Note: the PDK is modified. The flow below ran on IHP SG13G2 with a modified .lib file, in which the cells' delays, pin capacitances and power were randomly rescaled. The results are therefore not those of the original IHP SG13G2. The other PDK files (.lef, .gds, wire RC) are unchanged.

**config.mk**
```make
export PLATFORM = ihp-sg13g2
export DESIGN_NAME = jk_bank_driver_flat
export DESIGN_NICKNAME = d
export VERILOG_FILES = /design/src/rtl/jk_bank_driver_if.sv /design/src/rtl/jk_bank_driver.sv /design/src/flat_wrapper.sv
export SDC_FILE = /design/constraint.sdc
export NUM_CORES = 1
export LEC_CHECK = 0
export BUFFER_PORTS_ARGS = -buffer_cell sg13g2_buf_2
export CAP_MARGIN = 20
export CORE_AREA = 20 20 83 86
export CTS_CLUSTER_DIAMETER = 150
export DETAILED_ROUTE_END_ITERATION = 16
export DIE_AREA = 0 0 103 106
export GPL_TIMING_DRIVEN = 0
export LIB_FILES = /design/modified/sg13g2_stdcell_typ_1p20V_25C.lib
export PLACE_DENSITY = 0.74
export SETUP_SLACK_MARGIN = 0.2
export SLEW_MARGIN = 20
export SYNTH_ARGS = -nofsm -noshare
export SYNTH_HDL_FRONTEND = slang
export SYNTH_SLANG_ARGS = --single-unit
```
**constraint.sdc**
```tcl
create_clock -name clk -period 2.05 [get_ports clk]
set_input_delay 0.1025 -clock clk [delete_from_list [all_inputs] [get_ports clk]]
set_output_delay 0.1025 -clock clk [all_outputs]
set_load 0.05 [all_outputs]
```
**src/rtl/jk_bank_driver_if.sv**
```systemverilog
// Target-word handshake between the register-bank client and jk_bank_driver.
interface jk_bank_driver_if #(
  parameter int unsigned WIDTH = 4
) ();
  logic             tgt_valid;
  logic             tgt_ready;
  logic [WIDTH-1:0] tgt_data;

  // Client side: offers target words.
  modport master (
    output tgt_valid,
    output tgt_data,
    input  tgt_ready
  );

  // Driver side: accepts target words.
  modport slave (
    input  tgt_valid,
    input  tgt_data,
    output tgt_ready
  );
endinterface

```
**src/rtl/jk_bank_driver.sv**
```systemverilog
// Excitation controller: writes a target word into a bank of JK flip-flops,
// verifies it through the (optionally delayed) q readback and re-drives on
// mismatch up to MAX_RETRY times before flagging a sticky error.
module jk_bank_driver #(
  parameter int unsigned WIDTH       = 4,
  parameter int unsigned FB_LAT      = 0,
  parameter int unsigned MAX_RETRY   = 2,
  parameter int unsigned TOGGLE_PREF = 0
) (
  input  logic               clk,
  input  logic               clr,
  jk_bank_driver_if.slave    tgt,
  input  logic [WIDTH-1:0]   q_fb,
  output logic [WIDTH-1:0]   j,
  output logic [WIDTH-1:0]   k,
  output logic               ff_clr_n,
  output logic               done,
  output logic               err,
  output logic [1:0]         retries
);

  localparam int unsigned CNT_W  = $clog2(MAX_RETRY + 2);
  localparam int unsigned WCNT_W = $clog2(FB_LAT + 2);

  typedef enum logic [1:0] {
    S_IDLE  = 2'd0,
    S_DRIVE = 2'd1,
    S_WAIT  = 2'd2,
    S_CHECK = 2'd3
  } state_t;

  state_t             state, state_nxt;
  logic [WIDTH-1:0]   tgt_q, tgt_q_nxt;
  logic [WIDTH-1:0]   j_nxt, k_nxt;
  logic [CNT_W-1:0]   cnt, cnt_nxt;
  logic [WCNT_W-1:0]  wcnt, wcnt_nxt;
  logic               done_nxt, err_nxt, ready_nxt;
  logic [1:0]         retries_nxt, ret_sat;
  logic [WIDTH-1:0]   exc_t, diff, exc_j, exc_k;

  // The word being excited: fresh input on acceptance, latched target on retry.
  assign exc_t   = (state == S_IDLE) ? tgt.tgt_data : tgt_q;
  assign ret_sat = (32'(cnt) > 32'd3) ? 2'd3 : 2'(cnt);

  // Per-bit J/K excitation of exc_t against the current readback.
  always_comb begin
    diff = exc_t ^ q_fb;
    if (TOGGLE_PREF != 0) begin
      exc_j = diff;
      exc_k = diff;
    end else begin
      exc_j = diff & exc_t;
      exc_k = diff & ~exc_t;
    end
  end

  // Next-state and next-output logic.
  always_comb begin
    state_nxt   = state;
    tgt_q_nxt   = tgt_q;
    j_nxt       = '0;
    k_nxt       = '0;
    cnt_nxt     = cnt;
    wcnt_nxt    = wcnt;
    done_nxt    = 1'b0;
    err_nxt     = err;
    retries_nxt = retries;
    case (state)
      S_IDLE: begin
        if (tgt.tgt_valid && tgt.tgt_ready) begin
          tgt_q_nxt = tgt.tgt_data;
          cnt_nxt   = '0;
          j_nxt     = exc_j;
          k_nxt     = exc_k;
          state_nxt = S_DRIVE;
        end
      end
      S_DRIVE: begin
        if (FB_LAT > 0) begin
          wcnt_nxt  = WCNT_W'(FB_LAT);
          state_nxt = S_WAIT;
        end else begin
          state_nxt = S_CHECK;
        end
      end
      S_WAIT: begin
        wcnt_nxt = wcnt - WCNT_W'(1);
        if (wcnt <= WCNT_W'(1)) state_nxt = S_CHECK;
      end
      S_CHECK: begin
        if (q_fb == tgt_q) begin
          done_nxt    = 1'b1;
          retries_nxt = ret_sat;
          state_nxt   = S_IDLE;
        end else if (cnt < CNT_W'(MAX_RETRY)) begin
          cnt_nxt   = cnt + CNT_W'(1);
          j_nxt     = exc_j;
          k_nxt     = exc_k;
          state_nxt = S_DRIVE;
        end else begin
          err_nxt     = 1'b1;
          done_nxt    = 1'b1;
          retries_nxt = ret_sat;
          state_nxt   = S_IDLE;
        end
      end
      default: state_nxt = S_IDLE;
    endcase
    ready_nxt = (state_nxt == S_IDLE);
  end

  // State and registered outputs; clr also holds the bank in clear.
  always_ff @(posedge clk) begin
    if (clr) begin
      state         <= S_IDLE;
      tgt_q         <= '0;
      cnt           <= '0;
      wcnt          <= '0;
      j             <= '0;
      k             <= '0;
      done          <= 1'b0;
      err           <= 1'b0;
      retries       <= 2'd0;
      tgt.tgt_ready <= 1'b0;
      ff_clr_n      <= 1'b0;
    end else begin
      state         <= state_nxt;
      tgt_q         <= tgt_q_nxt;
      cnt           <= cnt_nxt;
      wcnt          <= wcnt_nxt;
      j             <= j_nxt;
      k             <= k_nxt;
      done          <= done_nxt;
      err           <= err_nxt;
      retries       <= retries_nxt;
      tgt.tgt_ready <= ready_nxt;
      ff_clr_n      <= 1'b1;
    end
  end

endmodule

```
**src/flat_wrapper.sv**
```systemverilog
// flat-port wrapper written by rule: the top's interface ports become plain ports
module jk_bank_driver_flat 
#(
  parameter int unsigned WIDTH       = 4,
  parameter int unsigned FB_LAT      = 0,
  parameter int unsigned MAX_RETRY   = 2,
  parameter int unsigned TOGGLE_PREF = 0
)
  (clk, clr, q_fb, j, k, ff_clr_n, done, err, retries, tgt_tgt_valid, tgt_tgt_data, tgt_tgt_ready);
  jk_bank_driver_if #(.WIDTH(WIDTH)) tgt_i ();
  input  logic clk;
  input  logic clr;
  input  logic [WIDTH-1:0] q_fb;
  output logic [WIDTH-1:0] j;
  output logic [WIDTH-1:0] k;
  output logic ff_clr_n;
  output logic done;
  output logic err;
  output logic [1:0] retries;
  input wire logic [$bits(tgt_i.tgt_valid)-1:0] tgt_tgt_valid;
  input wire logic [$bits(tgt_i.tgt_data)-1:0] tgt_tgt_data;
  output wire logic [$bits(tgt_i.tgt_ready)-1:0] tgt_tgt_ready;
  assign tgt_i.tgt_valid = tgt_tgt_valid;
  assign tgt_i.tgt_data = tgt_tgt_data;
  assign tgt_tgt_ready = tgt_i.tgt_ready;
  jk_bank_driver #(.WIDTH(WIDTH), .FB_LAT(FB_LAT), .MAX_RETRY(MAX_RETRY), .TOGGLE_PREF(TOGGLE_PREF)) u_core (.clk(clk), .clr(clr), .tgt(tgt_i), .q_fb(q_fb), .j(j), .k(k), .ff_clr_n(ff_clr_n), .done(done), .err(err), .retries(retries));
endmodule
```
**ihp-sg13g2_excerpts/config.mk**
```make
# From ihp-sg13g2/config.mk (excerpt)
# A value set with ?= is a default, which the design's own settings replace.
export DONT_USE_CELLS += \
sg13g2_lgcp_1 \
sg13g2_sighold \
sg13g2_slgcp_1 \
sg13g2_dfrbp_2
export IO_PLACER_V ?= Metal2
export IO_PLACER_H ?= Metal3
export CORE_MARGIN ?= 17.5
export PLACE_DENSITY ?= 0.65
export MIN_ROUTING_LAYER    ?= Metal2
export MAX_ROUTING_LAYER    ?= Metal5
```
**ihp-sg13g2_excerpts/tech.lef**
```lef
# From ihp-sg13g2/lef/sg13g2_tech.lef (excerpt)
LAYER Metal1
  TYPE ROUTING ;
  DIRECTION HORIZONTAL ;
  PITCH 0.42 ;
  WIDTH 0.16 ;
END Metal1
LAYER Metal2
  TYPE ROUTING ;
  DIRECTION VERTICAL ;
  PITCH 0.48 ;
  WIDTH 0.20 ;
END Metal2
LAYER Metal3
  TYPE ROUTING ;
  DIRECTION HORIZONTAL ;
  PITCH 0.42 ;
  WIDTH 0.20 ;
END Metal3
LAYER Metal4
  TYPE ROUTING ;
  DIRECTION VERTICAL ;
  PITCH 0.48 ;
  WIDTH 0.20 ;
END Metal4
LAYER Metal5
  TYPE ROUTING ;
  DIRECTION HORIZONTAL ;
  PITCH 0.42 ;
  WIDTH 0.20 ;
END Metal5
# From ihp-sg13g2/lef/sg13g2_stdcell.lef (excerpt)
SITE CoreSite
  CLASS CORE ;
  SIZE 0.48 BY 3.78 ;
END CoreSite
```
**ihp-sg13g2_excerpts/setRC.tcl**
```tcl
# From ihp-sg13g2/setRC.tcl (excerpt)
# Resistance in kohm and capacitance in pF, per um of wire. Final timing uses extracted values instead.
set_layer_rc -layer Metal2 -resistance 2.53519E-03 -capacitance 1.69121E-04
set_layer_rc -layer Metal3 -resistance 1.54329E-03 -capacitance 1.82832E-04
set_layer_rc -layer Metal4 -resistance 6.31424E-04 -capacitance 1.66454E-04
set_layer_rc -layer Metal5 -resistance 6.84051E-04 -capacitance 8.57431E-05
set_wire_rc -signal -resistance 2.07259E-03 -capacitance 1.73072E-04
set_wire_rc -clock -resistance 2.48603E-03 -capacitance 1.44812E-04
```
**ihp-sg13g2_excerpts/modified/cells.lib**
```liberty
/* modified .lib: these are not the original PDK's values */
/* Excerpt of the modified library that the flow read. Cells: for some kinds of gate, the type with
   the most instances after synthesis of run 1. Some cells of the worst setup path after synthesis
   of run 1 are included. Delay tables are given for some arcs of that path, cut to the rows and
   columns near its slews and loads. Of an arc's conditions, only those that set its delay on the
   path are kept. The other tables are samples, cut to their first index points. Everything else is
   left out. */
/* /design/modified/sg13g2_stdcell_typ_1p20V_25C.lib (modified) */
library (sg13g2_stdcell_typ_1p20V_25C) {
  delay_model : table_lookup;
  capacitive_load_unit (1,pf);
  leakage_power_unit : "1pW";
  time_unit : "1ns";
  voltage_unit : "1V";
  nom_voltage : 1.2;
  power_lut_template (POWER_7x7ds1) {
    variable_1 : input_transition_time;
    variable_2 : total_output_net_capacitance;
  }
  lu_table_template (TIMING_DELAY_7x7ds1) {
    variable_1 : input_net_transition;
    variable_2 : total_output_net_capacitance;
  }
  power_lut_template (passive_POWER_7x1ds1) {
    variable_1 : input_transition_time;
  }
  cell (sg13g2_a21oi_1) {
    area : 9.072;
    cell_leakage_power : 193.466;
    pin (Y) {
      direction : "output";
      function : "!((A1*A2)+B1)";
      internal_power () {
        related_pin : "B1";
        rise_power (POWER_7x7ds1) {
          index_1 ("0.0186, 0.0966, 0.174");
          index_2 ("0.001, 0.0234, 0.039");
          values ( \
            "0.00127877, 0.00153391, 0.00151038", \
            "0.00124488, 0.00139201, 0.00141939", \
            "0.00133269, 0.00134835, 0.00138228" \
          );
        }
      }
    }
    pin (A1) {
      direction : "input";
      capacitance : 0.0030742;
    }
    pin (A2) {
      direction : "input";
      capacitance : 0.00311048;
    }
    pin (B1) {
      direction : "input";
      capacitance : 0.00293586;
    }
  }
  cell (sg13g2_a21oi_2) {
    area : 14.5152;
    pin (Y) {
      direction : "output";
      function : "!((A1*A2)+B1)";
      timing () {
        related_pin : "B1";
        timing_sense : negative_unate;
        timing_type : combinational;
        when : "(A1 * !A2)";
        cell_fall (TIMING_DELAY_7x7ds1) {
          index_1 ("0.0186, 0.0966");
          index_2 ("0.001, 0.0468, 0.078");
          values ( \
            "0.0264536, 0.0975609, 0.143245", \
            "0.0520904, 0.158384, 0.208056" \
          );
        }
      }
    }
    pin (A1) {
      direction : "input";
      capacitance : 0.0059293;
    }
    pin (A2) {
      direction : "input";
      capacitance : 0.00620189;
    }
    pin (B1) {
      direction : "input";
      capacitance : 0.00575291;
    }
  }
  cell (sg13g2_and2_1) {
    area : 9.072;
    cell_leakage_power : 239.441;
    pin (X) {
      direction : "output";
      function : "(A*B)";
      timing () {
        related_pin : "B";
        timing_sense : positive_unate;
        timing_type : combinational;
        cell_rise (TIMING_DELAY_7x7ds1) {
          index_1 ("0.0186, 0.0966, 0.174, 0.3294, 0.6408");
          index_2 ("0.001, 0.0234");
          values ( \
            "0.0680298, 0.134119", \
            "0.0977107, 0.164557", \
            "0.117946, 0.185942", \
            "0.147133, 0.217553", \
            "0.187099, 0.264947" \
          );
        }
      }
    }
    pin (A) {
      direction : "input";
      capacitance : 0.00272054;
    }
    pin (B) {
      direction : "input";
      capacitance : 0.00271365;
    }
  }
  cell (sg13g2_buf_4) {
    area : 14.5152;
    cell_leakage_power : 870.373;
    pin (X) {
      direction : "output";
      function : "A";
    }
    pin (A) {
      direction : "input";
      capacitance : 0.00470173;
    }
  }
  cell (sg13g2_buf_8) {
    area : 23.5872;
    pin (X) {
      direction : "output";
      function : "A";
      timing () {
        related_pin : "A";
        timing_sense : positive_unate;
        timing_type : combinational;
        cell_rise (TIMING_DELAY_7x7ds1) {
          index_1 ("0.0186, 0.0966");
          index_2 ("0.001, 0.1872");
          values ( \
            "0.0871578, 0.200789", \
            "0.146138, 0.261604" \
          );
        }
      }
    }
    pin (A) {
      direction : "input";
      capacitance : 0.0108785;
    }
  }
  cell (sg13g2_dfrbpq_1) {
    area : 48.9888;
    cell_leakage_power : 1184.4;
    pin (Q) {
      direction : "output";
      function : "IQ";
      timing () {
        related_pin : "CLK";
        timing_sense : non_unate;
        timing_type : rising_edge;
        cell_rise (TIMING_DELAY_7x7ds1) {
          index_1 ("0.0186, 0.0966");
          index_2 ("0.039, 0.0648");
          values ( \
            "0.421146, 0.53542", \
            "0.481983, 0.595687" \
          );
        }
      }
    }
    pin (CLK) {
      direction : "input";
      capacitance : 0.00382216;
      internal_power () {
        rise_power (passive_POWER_7x1ds1) {
          index_1 ("0.0186, 0.0966");
          values ( \
            "0.00640714, 0.00618309" \
          );
        }
      }
    }
    pin (D) {
      direction : "input";
      capacitance : 0.00195908;
    }
    pin (RESET_B) {
      direction : "input";
      capacitance : 0.00701959;
    }
    ff (IQ,IQN) {
      clear : "RESET_B'";
      clocked_on : "CLK";
      next_state : "D";
    }
  }
  cell (sg13g2_inv_1) {
    area : 5.4432;
    cell_leakage_power : 101.435;
    pin (Y) {
      direction : "output";
      function : "!(A)";
      timing () {
        related_pin : "A";
        timing_sense : negative_unate;
        timing_type : combinational;
        cell_rise (TIMING_DELAY_7x7ds1) {
          index_1 ("0.0186, 0.0966");
          index_2 ("0.001, 0.0234, 0.039");
          values ( \
            "0.0318753, 0.13159, 0.198612", \
            "0.0617418, 0.197437, 0.26713" \
          );
        }
      }
    }
    pin (A) {
      direction : "input";
      capacitance : 0.00338359;
    }
  }
  cell (sg13g2_mux2_2) {
    area : 19.9584;
    cell_leakage_power : 637.142;
    pin (X) {
      direction : "output";
      function : "(!S*A0)+(S*A1)";
      timing () {
        related_pin : "A0";
        timing_sense : positive_unate;
        timing_type : combinational;
        cell_rise (TIMING_DELAY_7x7ds1) {
          index_1 ("0.0186, 0.0966, 0.174");
          index_2 ("0.001, 0.0468, 0.078");
          values ( \
            "0.0936119, 0.174472, 0.220453", \
            "0.132797, 0.214122, 0.260027", \
            "0.161263, 0.244297, 0.290187" \
          );
        }
      }
    }
    pin (A0) {
      direction : "input";
      capacitance : 0.00296613;
    }
    pin (A1) {
      direction : "input";
      capacitance : 0.00307654;
    }
    pin (S) {
      direction : "input";
      capacitance : 0.00539513;
    }
  }
  cell (sg13g2_nand2_1) {
    area : 7.2576;
    cell_leakage_power : 138.118;
    pin (Y) {
      direction : "output";
      function : "!(A*B)";
      timing () {
        related_pin : "A";
        timing_sense : negative_unate;
        timing_type : combinational;
        cell_rise (TIMING_DELAY_7x7ds1) {
          index_1 ("0.0186, 0.0966, 0.174");
          index_2 ("0.001, 0.0234, 0.039");
          values ( \
            "0.0238539, 0.0912033, 0.136601", \
            "0.0458909, 0.135989, 0.183006", \
            "0.0568883, 0.171473, 0.224106" \
          );
        }
      }
      internal_power () {
        related_pin : "B";
        rise_power (POWER_7x7ds1) {
          index_1 ("0.0186, 0.0966, 0.174");
          index_2 ("0.001, 0.0234, 0.039");
          values ( \
            "0.00107416, 0.00115541, 0.00114182", \
            "0.000990158, 0.00108045, 0.00108331", \
            "0.00105422, 0.00104649, 0.00106692" \
          );
        }
      }
    }
    pin (A) {
      direction : "input";
      capacitance : 0.00389601;
    }
    pin (B) {
      direction : "input";
      capacitance : 0.00402046;
    }
  }
  cell (sg13g2_nor3_1) {
    area : 9.072;
    cell_leakage_power : 234.858;
    pin (Y) {
      direction : "output";
      function : "!(A+B+C)";
    }
    pin (A) {
      direction : "input";
      capacitance : 0.00340241;
    }
    pin (B) {
      direction : "input";
      capacitance : 0.00341515;
    }
    pin (C) {
      direction : "input";
      capacitance : 0.0032756;
    }
  }
  cell (sg13g2_nor4_1) {
    area : 10.8864;
    pin (Y) {
      direction : "output";
      function : "!(A+B+C+D)";
      timing () {
        related_pin : "C";
        timing_sense : negative_unate;
        timing_type : combinational;
        cell_rise (TIMING_DELAY_7x7ds1) {
          index_1 ("0.0966, 0.174");
          index_2 ("0.001, 0.0234, 0.039");
          values ( \
            "0.149526, 0.480176, 0.706431", \
            "0.170413, 0.510288, 0.736718" \
          );
        }
      }
    }
    pin (A) {
      direction : "input";
      capacitance : 0.00337503;
    }
    pin (B) {
      direction : "input";
      capacitance : 0.00339339;
    }
    pin (C) {
      direction : "input";
      capacitance : 0.00335873;
    }
    pin (D) {
      direction : "input";
      capacitance : 0.00320083;
    }
  }
  cell (sg13g2_o21ai_1) {
    area : 9.072;
    cell_leakage_power : 290.006;
    pin (Y) {
      direction : "output";
      function : "!((A1+A2)*B1)";
      timing () {
        related_pin : "A1";
        timing_sense : negative_unate;
        timing_type : combinational;
        cell_rise (TIMING_DELAY_7x7ds1) {
          index_1 ("0.0186, 0.0966");
          index_2 ("0.001, 0.0234");
          values ( \
            "0.0701836, 0.234808", \
            "0.100116, 0.268834" \
          );
        }
      }
    }
    pin (A1) {
      direction : "input";
      capacitance : 0.00418072;
    }
    pin (A2) {
      direction : "input";
      capacitance : 0.00414234;
    }
    pin (B1) {
      direction : "input";
      capacitance : 0.00397994;
    }
  }
  cell (sg13g2_or2_1) {
    area : 9.072;
    cell_leakage_power : 225.194;
    pin (X) {
      direction : "output";
      function : "(A+B)";
      timing () {
        related_pin : "A";
        timing_sense : positive_unate;
        timing_type : combinational;
        cell_rise (TIMING_DELAY_7x7ds1) {
          index_1 ("0.0186, 0.0966, 0.174");
          index_2 ("0.001, 0.0234");
          values ( \
            "0.0715857, 0.155373", \
            "0.118784, 0.203236", \
            "0.149221, 0.234777" \
          );
        }
      }
    }
    pin (A) {
      direction : "input";
      capacitance : 0.00278969;
    }
    pin (B) {
      direction : "input";
      capacitance : 0.00259575;
    }
  }
  cell (sg13g2_tiehi) {
    area : 7.2576;
    cell_leakage_power : 120.777;
    pin (L_HI) {
      direction : "output";
      function : "1";
    }
  }
  cell (sg13g2_xnor2_1) {
    area : 14.5152;
    cell_leakage_power : 280.464;
    pin (Y) {
      direction : "output";
      function : "!(A^B)";
      timing () {
        related_pin : "A";
        timing_sense : non_unate;
        timing_type : combinational;
        cell_rise (TIMING_DELAY_7x7ds1) {
          index_1 ("0.0186, 0.0966, 0.174");
          index_2 ("0.001, 0.0234, 0.039");
          values ( \
            "0.0685391, 0.234883, 0.348197", \
            "0.103242, 0.275415, 0.389188", \
            "0.124799, 0.310422, 0.425178" \
          );
        }
      }
    }
    pin (A) {
      direction : "input";
      capacitance : 0.00573423;
    }
    pin (B) {
      direction : "input";
      capacitance : 0.00519008;
    }
  }
}
```
Results with the modified .lib:
### Yosys cells after proc, flatten, opt, wreduce, memory -nomap -nowiden

Cells that the tools add are included.

* register bits: 22
* output and inout port bits: 14
* bits in writable memories: 0
* bits in latches: 0
* word-level logic and storage cells: 59
* bits in read-only memories: 0
* input bits: 11
* memories kept: 0

* add/subtract/negate cells: 1
* multipliers: 0
* multiplexer cells: 22
* divide/modulo/power cells: 0
* reduce and logical (&&, ||, !) cells: 10
* magnitude comparators: 1
* equal/unequal tests: 8
* bitwise gates (word level): 7
* shifts and indexed selects: 0

Operators by type and width (number)
* 4-bit two-way mux: 7
* 4-bit one-hot mux with 2 select lines: 2
* 2-bit two-way mux: 7
* 4-bit AND: 2
* 2-bit one-hot mux with 3 select lines: 1
* 2-bit == test, second input constant: 2
* 4-bit == test: 1
* 2-bit logical NOT: 2
* 1-bit two-way mux: 4
* 2-bit by 1-bit inequality test with 1-bit output, second input constant: 2
* 2-bit inequality test, second input constant: 2
* 4-bit NOT: 1
* 2-bit one-hot mux with 2 select lines: 1
* 2-bit AND reduction: 2
* 4-bit AND reduction: 1
* 2-bit OR reduction: 2
* 4-bit XOR: 1
* 1-bit NOT: 3
* 3-bit AND reduction: 1
* 2-bit by 1-bit adder with 2-bit output, second input constant: 1
* 2-bit by 1-bit == test with 1-bit output, second input constant: 1
* 2-bit < comparator, second input constant: 1
* 2-bit nonzero test: 1
* 1-bit logical AND: 1

### Depth between registers and ports, before layout

Gate-level depths: netlist of run 1.

* depth in word-level cells: 7
* mapped depth: 5
* gate-level depth less buffers: 4

### Worst setup path after synthesis of run 1

Ideal clock, no wire load.

* kind: register -> register
* from: register, netlist name u_core.tgt.tgt_ready
* to: register u_core.k[0]
* setup slack: 0.658 ns
* required time: 1.807 ns
* buffers on the path: 1
* stages on the path, launching flop included: 6
* period minus slack after synthesis: 1.392 ns
* setup time: 0.243 ns
* arrival: 1.149 ns
* path through: dfrbpq_1 and2_1 and2_1 buf_8 a21oi_2 nor4_1

* longest elaborated chain between the ends: 3

Ends and longest elaborated chain
* 1-bit logical AND: RTL line jk_bank_driver.sv:70 `if (tgt.tgt_valid && tgt.tgt_ready) begin`
* 4-bit two-way mux: RTL line jk_bank_driver.sv:70
* 4-bit one-hot mux with 2 select lines: RTL line jk_bank_driver.sv:68 `case (state)`
* end signal: assignment: RTL line jk_bank_driver.sv:132 `k <= k_nxt;`
* end: declaration: RTL line jk_bank_driver.sv:15 `output logic [WIDTH-1:0] k,`

No other way between the ends.
A chain may end at the register's enable or synchronous reset.

### Worst setup path after layout of run 1

* from: register u_core.state[1]
* to: register u_core.k[3]

* longest elaborated chain between the ends: 7
* elaborated cells on any way between the ends: 10
* those cells by class: eq/ne (1); mux (5); bitwise (3); reduce/logical (1)

Ends and longest elaborated chain
* start: declaration: RTL line jk_bank_driver.sv:32 `state_t state, state_nxt;`
* start signal: assignment: RTL line jk_bank_driver.sv:127 `state <= state_nxt;`
* 2-bit logical NOT: RTL line jk_bank_driver.sv:42, jk_bank_driver.sv:68
* 4-bit two-way mux: RTL line jk_bank_driver.sv:42 `assign exc_t = (state == S_IDLE) ? tgt.tgt_data : tgt_q;`
* 4-bit XOR / 4-bit NOT (equally long branches): RTL line jk_bank_driver.sv:47, jk_bank_driver.sv:53
* 4-bit AND: RTL line jk_bank_driver.sv:53 `exc_k = diff & ~exc_t;`
* 4-bit two-way mux: RTL line jk_bank_driver.sv:95 `end else if (cnt < CNT_W'(MAX_RETRY)) begin`
* 4-bit two-way mux: RTL line jk_bank_driver.sv:91 `if (q_fb == tgt_q) begin`
* 4-bit one-hot mux with 2 select lines (*): RTL line jk_bank_driver.sv:68

Every way passes the cells marked *; elsewhere a longest branch is shown, timed or not.

### The excerpt's cells in the synthesized netlist of run 1

Instances and area
* dfrbpq_1: number 22, area 1077.8 µm²
* nand2_1: number 16, area 116.1 µm²
* a21oi_1: number 9, area 81.6 µm²
* inv_1: number 8, area 43.5 µm²
* nor3_1: number 5, area 45.4 µm²
* mux2_2: number 4, area 79.8 µm²
* xnor2_1: number 4, area 58.1 µm²
* nor4_1: number 4, area 43.5 µm²
* and2_1: number 4, area 36.3 µm²
* buf_4: number 2, area 29.0 µm²
* buf_8: number 1, area 23.6 µm²
* a21oi_2: number 1, area 14.5 µm²
* o21ai_1: number 1, area 9.1 µm²
* or2_1: number 1, area 9.1 µm²
* tiehi: number 1, area 7.3 µm²
* types not in the excerpt (9): number 18, area 179.6 µm²
* all cells: number 101, area 1854.3 µm²

### Worst setup path after synthesis of run 1, arc by arc

Ideal clock, no wire load.

* kind: register -> register
* clock arrival at the launching flip-flop: 0.0000 ns

Arcs
* dfrbpq_1: timing arc CLK->Q, edge in and out rise->rise, input transition 0.0000 ns, load 0.0528 pF, arc delay 0.4677 ns, arrival at the output 0.4677 ns
* and2_1: timing arc B->X, edge in and out rise->rise, input transition 0.3511 ns, load 0.0101 pF, arc delay 0.1786 ns, arrival at the output 0.6463 ns
* and2_1: timing arc B->X, edge in and out rise->rise, input transition 0.0583 ns, load 0.0111 pF, arc delay 0.1130 ns, arrival at the output 0.7593 ns
* buf_8: timing arc A->X, edge in and out rise->rise, input transition 0.0606 ns, load 0.0226 pF, arc delay 0.1322 ns, arrival at the output 0.8915 ns
* a21oi_2: timing arc B1->Y, edge in and out rise->fall, input transition 0.0416 ns, load 0.0271 pF, arc delay 0.0804 ns, arrival at the output 0.9720 ns
* nor4_1: timing arc C->Y, edge in and out fall->rise, input transition 0.1460 ns, load 0.0020 pF, arc delay 0.1771 ns, arrival at the output 1.1490 ns

* arrival: 1.1490 ns
* required time: 1.8073 ns
* setup slack: 0.6583 ns

Results with the modified .lib:
==> impl_results.md, run 1 <==
- Count of antenna diodes in the layout: 0
- Initial Utilization: 49.1%
- Mapped Area: 1850 µm²
- Max-fanout violation count: 0
- Placed Area: 2250 µm²
- Post-detailed-route count of antenna-violating nets: 0
- Crit path required time: 2.16 ns
- Data arrival time at the worst-slack endpoint: 1.71 ns
- CTS max path bufs: 2
- Maximum resistive drop on vdd: 3.37 mV
- Via density: 5.12
- Via count of the routed design: 814
- Leak Pwr: 201 nW
- Internal power: 416 µW
- Most area-hungry cell type in the Yosys netlist: dfrbpq_1
- DPL Wire Length: 2500 µm
- Number of slew-limit violations in the final report: 0
- Hold Vio Cnt, Final: 0
- Post-synthesis sequential element count: 22
- Logic gate share of total power: 19.7%
- Gate count after technology mapping: 101
- Number of top-level design ports: 25
- Hold Path Depth: 3
- Critical path startpoint category: flip-flop
- Detailed-route DRC error count: 0
- Switching share of power: 32.8%
- Wire length of the first global-routing pass: 5210 µm
- Average instance area after synthesis: 18.4 µm²
- Area enclosed by the die boundary: 10900 µm²
- GR Util All Layers: 4.43%
- Part of the power in registers: 57.9%
- Source of the worst register-to-register timing path: u_core.state[1]
- Final setup TNS: 0 ns
- Clk network pwr share: 22.4%
- Worst clock skew: 0.0155 ns
- Count of inserted tapcells: 0
- Die outline height: 106 µm
- Design Area, Final: 2350 µm²
- Routed wire length: 3080 µm
- Count of different cell masters after synthesis: 24
- Headroom to the max-slew limit: 89.6%
- Antenna violations before repair: 0
- Count of H-tree levels built during CTS: 2
- Number of max-cap violations: 0
- Power per cell area: 264 nW/µm²
- Share of cells above drive strength 1: 24.5%
- Gpl congestion: 0.503
- WL/cell: 19.3 µm
- # setup viols final: 0
- Number of buffers added by the clock tree synthesis step: 5
- Iteration count of the initial detailed-routing pass: 4
- Switching power of the nets: 204 µW
- Clock edge transition at the registers on the reported setup and hold paths: 0.13 ns
- Area delta synth->final: 26.9%
- Setup repair after global routing missed its margin: false
- Worst hold slack across all endpoints: 0.0167 ns
- Number of cells on the worst reg-to-reg path: 6
- Part of the Yosys area used for sequential elements: 58.1%
- Worst hold-check path type: input pin to flip-flop
- First-iteration detailed-routing DRC count: 39
- Pin count of the biggest net entering global routing: 9
- Ratio of final minimum period to clock period: 78.1%
- Final critical delay including setup and external delays: 1.60 ns
- CP Launch Point: u_core.state[1]
- Core area: 3770 µm²
- Via count of the first global-routing pass: 915
- Overall overflow remaining after global route: 0
- Total of warnings raised by yosys: 1
- Number of post-CTS setup repair buffers: 0
- Final nets: 170
- Run status: completed
- Worst-case setup slack after placement: 0.425 ns
- Clock latency at the later pin of the worst-skew pair: 0.36 ns
- Worst hold path startpoint: tgt_tgt_data[2]
- Cell row count: 16
- Maximum achievable frequency: 0.624 GHz
- Clock root buffer master: buf_2
- # port buffers: 24
- Dominant cells by area after synthesis: dfrbpq_1, nand2_1, a21oi_1
- X dimension of the die: 103 µm
- Post-synth top area share: 58.1%
- Slew at the pin closest to its max-slew limit: 0.262 ns
- Total clock sinks: 22
- Critical path capture point type: flip-flop
- Clock tree from TritonCTS: done
- Filler cell count: 232
- Maximum fanout along the worst path: 8
- Crit Path Class: flip-flop to flip-flop
- Worst Setup Slack, final: 0.448 ns
[per-stage QoR]
| step | utilization [%] | std cells | total power, mW |
|---|---|---|---|
| floorplan | - | 122 | 0.459 |
| finish | 62.4 | 159 | 0.620 |
| global route | 62.4 | 159 | 0.658 |
| detailed placement | 59.5 | 149 | 0.489 |
| CTS | 62.3 | 159 | 0.624 |
| global placement | 58.9 | 146 | 0.483 |
[cells in the mapped netlist, drive strengths merged]
library cell  count
a21oi            10
nand4             2
buf               4
a21o              1
xnor2             4
nand2b            3
nor2              4
o21ai             1
or2               1
and2              4
nand2            16
mux2              5
tiehi             1
nor3              5
nand3             5
a221oi            1
nor4              4
dfrbpq           22
inv               8
[cell families (layout without fill, tap and decap cells)]
kind of cell	count (synthesis)	after routing	synth area share, %
simple gates	44	44	20.4
flops	22	22	58.1
compound gates	13	13	7.14
buf+inv	12	49	5.58
mux	5	5	5.28
xor+xnor	4	4	3.13
other cells	1	22	0.391
[routing by layer]
metal   vias up  wire, µm  track usage [%]
Metal1      447         -                -
Metal2      359      1710             11.9
Metal3        8      1330             6.62
Metal4        0        33                0
Metal5        -         0                0
[worst paths after layout]
check                       to  slack [ns]
max                u_core.k[3]        0.45
min            u_core.tgt_q[2]        0.02
max reg2reg        u_core.k[3]        0.45
min reg2reg  u_core.retries[1]        0.52
[area by class of cell]
| cell class | count | area, µm² | share of cell area [%] |
|---|---|---|---|
| tie cells | 22 | 160 | 6.78 |
| multi-input cells | 66 | 666 | 28.3 |
| inverters | 8 | 43.5 | 1.85 |
| clock inverters | 2 | 10.9 | 0.463 |
| repair buffers | 30 | 290 | 12.3 |
| plain buffers | 4 | 59.9 | 2.54 |
| flip-flops and latches | 22 | 1080 | 45.8 |
| clock buffers | 5 | 45.4 | 1.93 |
[critical path: stages, from the launching register on]
cell and delay (ns):
dfrbpq_1 0.39, nor2_2 0.11, buf_2 0.25, and2_1 0.14
buf_8 0.14, a21oi_2 0.10, nor4_1 0.22
[sequential cells by signal (all words and copies together), names as in the netlist]
| register | flops |
|---|---|
| u_core.cnt | 2 |
| u_core.state | 2 |
| u_core.ff_clr_n | 1 |
| u_core.retries | 2 |
| u_core.tgt_q | 4 |
| u_core.err | 1 |
| u_core.tgt.tgt_ready | 1 |
| u_core.j | 4 |
| u_core.done | 1 |
| u_core.k | 4 |
[placed cells by master (no fill, tap or decap), types with 4 or more instances in the layout]
master | netlist | routed
buf_2 | 0 | 30
xnor2_1 | 4 | 4
dfrbpq_1 | 22 | 22
a21oi_1 | 9 | 9
nand3_1 | 5 | 5
mux2_2 | 4 | 4
inv_1 | 8 | 10
tiehi | 1 | 22
nor3_1 | 5 | 5
nand2_1 | 16 | 16
nor4_1 | 4 | 4
and2_1 | 4 | 4
[timing repair]
action	CTS	global route
endpoints found under the hold margin	3	0
endpoints found under the setup margin	0	2
hold buffers	3	0
gates resized for setup	0	1
[power by group through the flow]
stage / Clock (mW) / Sequential, mW / Combinational [mW]
2_1_floorplan: 0 / 0.384 / 0.0746
3_3_place_gp: 0 / 0.368 / 0.115
3_5_place_dp: 0 / 0.370 / 0.119
4_1_cts: 0.143 / 0.359 / 0.122
5_1_grt: 0.159 / 0.361 / 0.138
6_report: 0.139 / 0.359 / 0.122
Power figures use the tool's default switching activity.
==> run 2: changes to the inputs <==
==> constraint.sdc (replaced) <==
create_clock -name clk -period 1.7 [get_ports clk]
set_input_delay 0.085 -clock clk [delete_from_list [all_inputs] [get_ports clk]]
set_output_delay 0.085 -clock clk [all_outputs]
set_load 0.05 [all_outputs]
Results with the modified .lib:
==> impl_results.md, run 2 (synthesis results as in run 1) <==
- Gpl congestion: 0.503
- Seq. cell area: 1090 µm²
- Violated checks: negative hold slack
- DPL Wire Length: 2500 µm
- # setup viols final: 0
- Count of antenna diodes in the layout: 0
- Ratio of final minimum period to clock period: 90.8%
- Clock tree from TritonCTS: done
- Slew at the pin closest to its max-slew limit: 0.361 ns
- Most common library cell in the layout ignoring fill and taps: buf_2
- Final nets: 176
- Total clock sinks: 22
- CP bufs+invs: 0
- CTS max path bufs: 2
- Critical Path, Cell by Cell: nand2_1, nor2_1, a21oi_2, nor4_2
- Via density: 5.19
- Top Layer Used: Metal4
- First-iteration detailed-routing DRC count: 26
- Core area: 3770 µm²
- Final total power: 773 µW
- Slowest cell delay on critical path: 0.38 ns
- Cell row count: 16
- Count of inserted tapcells: 0
- Metal4 Wirelength: 88 µm
- Via count of the first global-routing pass: 930
- Area taken by multi-input logic gates: 738 µm²
- Metal3 wire length: 1330 µm
- Clock edge transition at the registers on the reported setup and hold paths: 0.13 ns
- Hold Vio Cnt, Final: 1
- X dimension of the die: 103 µm
- Clock root buffer master: buf_2
- Largest registers: u_core.j: 4 flops, u_core.k: 4 flops, u_core.tgt_q: 4 flops
- Final critical delay including setup and external delays: 1.54 ns
- Highest-count cells in the layout ignoring fill and taps: buf_2, tiehi, nand2_1, dfrbpq_1, inv_1
- Number of slew-limit violations in the final report: 0
- Power per cell area: 308 nW/µm²
- Crit Path Class: flip-flop to flip-flop
- Via count of the routed design: 857
- Endpoint of the most critical register-to-register path: u_core.k[1]
- Capturing element of the worst setup path: u_core.k[1]
- Leak Pwr: 192 nW
- Headroom to the max-slew limit: 85.6%
- Wire length of the first global-routing pass: 5310 µm
- Crit path max-delay cell type: dfrbpq_2
- Count of H-tree levels built during CTS: 2
- Die outline height: 106 µm
- Source of the worst register-to-register timing path: u_core.state[1]
- Routed wire length: 3270 µm
- GR Util All Layers: 4.51%
- Number of max-cap violations: 0
- Clock latency at the later pin of the worst-skew pair: 0.36 ns
- Maximum fanout along the worst path: 8
- Area delta synth->final: 35.4%
- Number of buffers added by the clock tree synthesis step: 5
- Antenna violations before repair: 0
- Critical path startpoint category: flip-flop
- Slack of the worst reg-to-reg path: 0.16 ns
- Overall overflow remaining after global route: 0
- Placed Area: 2250 µm²
- Final setup TNS: 0 ns
- Setup repair after global routing missed its margin: true
- Maximum achievable frequency: 0.648 GHz
- Detailed-route DRC error count: 0
- Number of cells on the worst reg-to-reg path: 4
- Area enclosed by the die boundary: 10900 µm²
- Worst hold slack across all endpoints: -0.0000466 ns
- WL/cell: 19.8 µm
- Iteration count of the initial detailed-routing pass: 4
- Kind of cell adding the most delay to the critical path: simple AND/OR/NAND/NOR gates
- Design Area, Final: 2510 µm²
- Initial Utilization: 49.1%
- Critical path capture point type: flip-flop
- Metal2 wire length: 1850 µm
- # port buffers: 24
- Pin count of the biggest net entering global routing: 9
- Maximum resistive drop on vdd: 3.20 mV
- CP Launch Point: u_core.state[1]
- Run status: finished, violations left
- Crit path required time: 1.84 ns
- Filler cell count: 208
- Max-fanout violation count: 0
- Share of cells above drive strength 1: 32.1%
- Number of top-level design ports: 25
- Levels on crit path: 4
- Worst hold-check path type: input pin to flip-flop
- Post-detailed-route count of antenna-violating nets: 0
- Worst clock skew: 0.0167 ns
- Data arrival time at the worst-slack endpoint: 1.69 ns
[run 2: changes by cell type in the layout (fill, tap and decap cells not counted), moves of 4 or more]
cell / before / now
nor4_2: 0 / 4
nor4_1: 4 / 0
nor3_1: 5 / 1
buf_1: 3 / 7
dfrbpq_1: 22 / 16
dfrbpq_2: 0 / 6
nor3_2: 0 / 4
[run 2: area by class of cell]
| cell class | count | share of cell area [%] |
|---|---|---|
| repair buffers | 36 | 14.5 |
| clock buffers | 5 | 1.81 |
| tie cells | 22 | 6.36 |
| flip-flops and latches | 22 | 43.4 |
| plain buffers | 4 | 2.38 |
| multi-input cells | 66 | 29.4 |
| clock inverters | 2 | 0.434 |
| inverters | 8 | 1.73 |
[run 2: layer usage]
metal	up-vias	GRT usage, %
Metal5	-	0
Metal1	459	-
Metal4	0	0
Metal2	377	12.3
Metal3	21	6.62
[run 2: through the flow]
step / utilization (%) / hold WS [ns] / cells / setup slack (ns)
2_1_floorplan: - / 0.240 / 122 / 0.308
3_3_place_gp: 58.9 / 0.368 / 146 / 0.270
3_5_place_dp: 59.5 / 0.380 / 149 / 0.0752
4_1_cts: 64.0 / 0.00255 / 161 / 0.205
5_1_grt: 66.5 / -0.00885 / 165 / 0.0449
6_report: 66.5 / -0.0000466 / 165 / 0.156
[run 2: worst min path at each step]
| stage | cells past startpoint | slack, ns | start | to |
|---|---|---|---|---|
| 5_1_grt | 3 | -0.009 | tgt_tgt_data[2] | u_core.tgt_q[2] |
| 4_1_cts | 3 | 0.003 | q_fb[1] | u_core.k[1] |
| 3_5_place_dp | 3 | 0.38 | tgt_tgt_data[1] | u_core.tgt_q[1] |
| 2_1_floorplan | 2 | 0.24 | tgt_tgt_data[0] | u_core.tgt_q[0] |
| 6_report | 3 | -0.00005 | tgt_tgt_data[2] | u_core.tgt_q[2] |
| 3_3_place_gp | 3 | 0.37 | tgt_tgt_data[1] | u_core.tgt_q[1] |
[run 2: repair_timing]
item | 4_1_cts | 5_1_grt
endpoints found under the hold margin | 6 | 0
pin swaps | 0 | 10
hold buffers | 5 | 0
endpoints found under the setup margin | 11 | 11
setup buffers | 0 | 4
gates resized for setup | 6 | 12
[run 2: report_power, final]
group	internal [mW]	total [mW]	switching, mW
clock network	0.0340	0.167	0.133
registers	0.422	0.435	0.0131
logic	0.0568	0.171	0.115
total	0.513	0.773	0.260
[run 2: tightest hold or removal path, stage by stage]
cell and delay, ns:
buf_2 0.10, nand2_1 0.04, a21oi_1 0.08
==> run 3: changes to the inputs <==
--- a/config.mk
+++ b/config.mk
@@ -12,6 +12,7 @@
 export DETAILED_ROUTE_END_ITERATION = 16
 export DIE_AREA = 0 0 103 106
 export GPL_TIMING_DRIVEN = 0
+export HOLD_SLACK_MARGIN = 0.05
 export LIB_FILES = /design/modified/sg13g2_stdcell_typ_1p20V_25C.lib
 export PLACE_DENSITY = 0.74
 export SETUP_SLACK_MARGIN = 0.2
==> constraint.sdc (replaced) <==
create_clock -name clk -period 1.56 [get_ports clk]
set_input_delay 0.078 -clock clk [delete_from_list [all_inputs] [get_ports clk]]
set_output_delay 0.078 -clock clk [all_outputs]
set_load 0.05 [all_outputs]
Results with the modified .lib:
==> impl_results.md, run 3 (synthesis results as in run 1) <==
- Run status: completed
- Power per cell area: 330 nW/µm²
- Number of top-level design ports: 25
- Source of the worst register-to-register timing path: u_core.tgt_q[0]
- Area delta synth->final: 43.0%
- Metal3 wire length: 1380 µm
- Worst hold-check path type: input pin to flip-flop
- Number of max-cap violations: 0
- X dimension of the die: 103 µm
- Crit path required time: 1.72 ns
- Initial Utilization: 49.1%
- Ratio of final minimum period to clock period: 96.1%
- Critical path capture point type: flip-flop
- # setup viols final: 0
- Filler cell count: 174
- Worst-case setup slack after placement: -0.0573 ns
- Routed wire length: 3460 µm
- Worst hold path startpoint: clr
- CP bufs+invs: 1
- Kind of cell adding the most delay to the critical path: flip-flops
- Maximum fanout along the worst path: 8
- Detailed-route DRC error count: 0
- Design Area, Final: 2650 µm²
- Via count of the routed design: 898
- Post-detailed-route count of antenna-violating nets: 0
- Cell row count: 16
- Max-fanout violation count: 0
- Final nets: 188
- Placed Area: 2250 µm²
- Data arrival time at the worst-slack endpoint: 1.66 ns
- Endpoint of the most critical register-to-register path: u_core.k[1]
- Hold endpoint: u_core.cnt[0]
- Worst clock skew: 0.0325 ns
- Maximum resistive drop on vdd: 3.38 mV
- Most common library cell in the layout ignoring fill and taps: buf_2
- Count of antenna diodes in the layout: 0
- Setup repair after global routing missed its margin: true
- Metal2 wire length: 2010 µm
- Iteration count of the initial detailed-routing pass: 4
- Via density: 5.04
- # port buffers: 24
- Antenna violations before repair: 0
- Largest registers: u_core.j: 4 flops, u_core.k: 4 flops, u_core.tgt_q: 4 flops
- Count of H-tree levels built during CTS: 2
- Inst Count DP: 149
- Crit path max-delay cell type: dfrbpq_2
- Core area: 3770 µm²
- Via count of the first global-routing pass: 932
- Pin count of the biggest net entering global routing: 9
- Slew at the pin closest to its max-slew limit: 0.335 ns
- Wire length of the first global-routing pass: 5550 µm
- Overall overflow remaining after global route: 0
- Clock latency at the later pin of the worst-skew pair: 0.38 ns
- DPL Wire Length: 2440 µm
- Headroom to the max-slew limit: 86.6%
- Metal4 Wirelength: 59 µm
- Final total power: 874 µW
- Final critical delay including setup and external delays: 1.50 ns
- First-iteration detailed-routing DRC count: 27
- Final Non-Filler Cells: 178
- Number of slew-limit violations in the final report: 0
- Top Layer Used: Metal4
- WL/cell: 19.4 µm
- Clock tree from TritonCTS: done
- Clock root buffer master: buf_2
- Die outline height: 106 µm
- Critical path startpoint category: flip-flop
- Number of cells on the worst reg-to-reg path: 5
- Maximum achievable frequency: 0.667 GHz
- Gpl congestion: 0.503
- Slack of the worst reg-to-reg path: 0.06 ns
- Share of cells above drive strength 1: 33.1%
- Count of inserted tapcells: 0
- Total clock sinks: 22
- Worst Setup Slack, final: 0.0605 ns
- Clock edge transition at the registers on the reported setup and hold paths: 0.15 ns
- CTS max path bufs: 2
- Number of buffers added by the clock tree synthesis step: 5
- Area enclosed by the die boundary: 10900 µm²
- Hold Vio Cnt, Final: 0
- GR Util All Layers: 4.70%
- Worst hold slack across all endpoints: 0.138 ns
- Hold Path Depth: 5
- Leak Pwr: 190 nW
- Slowest cell delay on critical path: 0.38 ns
- Crit Path Class: flip-flop to flip-flop
- Highest-count cells in the layout ignoring fill and taps: buf_2, tiehi, nand2_1, dfrbpq_1, buf_1
- Critical Path, Cell by Cell: xnor2_1, nand4_1, buf_4, a21oi_2, nor4_2
-- run 3: changes by cell type in the layout (fill, tap and decap cells not counted), moves of 2 or more --
cell           previous run  this run
buf_2                    29        32
a21oi_2                   1         3
a21oi_1                   9         7
buf_1                     7        13
dlygate4sd3_1             4         9
-- run 3: per-stage QoR --
| step | setup TNS (ns) | util (%) |
|---|---|---|
| floorplan | 0 | - |
| CTS | 0 | 68.7 |
| global route | -0.0606 | 70.2 |
| detailed placement | -0.189 | 59.6 |
| finish | 0 | 70.2 |
| global placement | 0 | 59.0 |
-- run 3: cell type report --
cell class                 instances  area [µm²]  share of cell area, %
buffer                             4        59.9                   2.26
clock buffer                       6        52.6                   1.98
clock inverter                     2        10.9                  0.411
inverter                           8        43.5                   1.64
multi-input combinational         66         738                   27.9
sequential                        22        1090                   41.1
tie                               22         160                   6.02
timing repair buffer              48         495                   18.7
-- run 3: metal layers --
metal | vias up | track usage [%]
Metal2 | 400 | 13.0
Metal5 | - | 0
Metal1 | 485 | -
Metal3 | 13 | 6.75
Metal4 | 0 | 0
-- run 3: worst max path at each step --
stage / slack [ns] / endpoint / startpoint / cells past startpoint
floorplan: 0.27 / u_core.k[0] / u_core.state[0] / 5
global placement: 0.13 / u_core.k[3] / u_core.state[0] / 5
detailed placement: -0.06 / u_core.k[1] / u_core.state[0] / 6
CTS: 0.11 / u_core.j[1] / u_core.tgt_q[0] / 5
global route: -0.05 / u_core.k[2] / u_core.state[0] / 6
finish: 0.06 / u_core.k[1] / u_core.tgt_q[0] / 5
-- run 3: worst reg2reg max path: stages, from the launching register on --
cell and delay, ns:
dfrbpq_2 0.38, xnor2_1 0.13, nand4_1 0.16, buf_4 0.20, a21oi_2 0.29, nor4_2 0.12
-- run 3: what timing repair did --
action,4_1_cts,5_1_grt
cloned,0,0
endpoints found under the setup margin,18,17
gates resized for setup,14,7
hold endpoints to repair,13,0
setup buffers,9,3
hold buffers,9,0
pin swaps,4,9
-- run 3: report_power, final --
group / internal (mW) / total, mW / switching [mW]
clock: 0.0409 / 0.192 / 0.151
sequential: 0.461 / 0.473 / 0.0129
combinational: 0.0735 / 0.208 / 0.135
total: 0.575 / 0.874 / 0.299
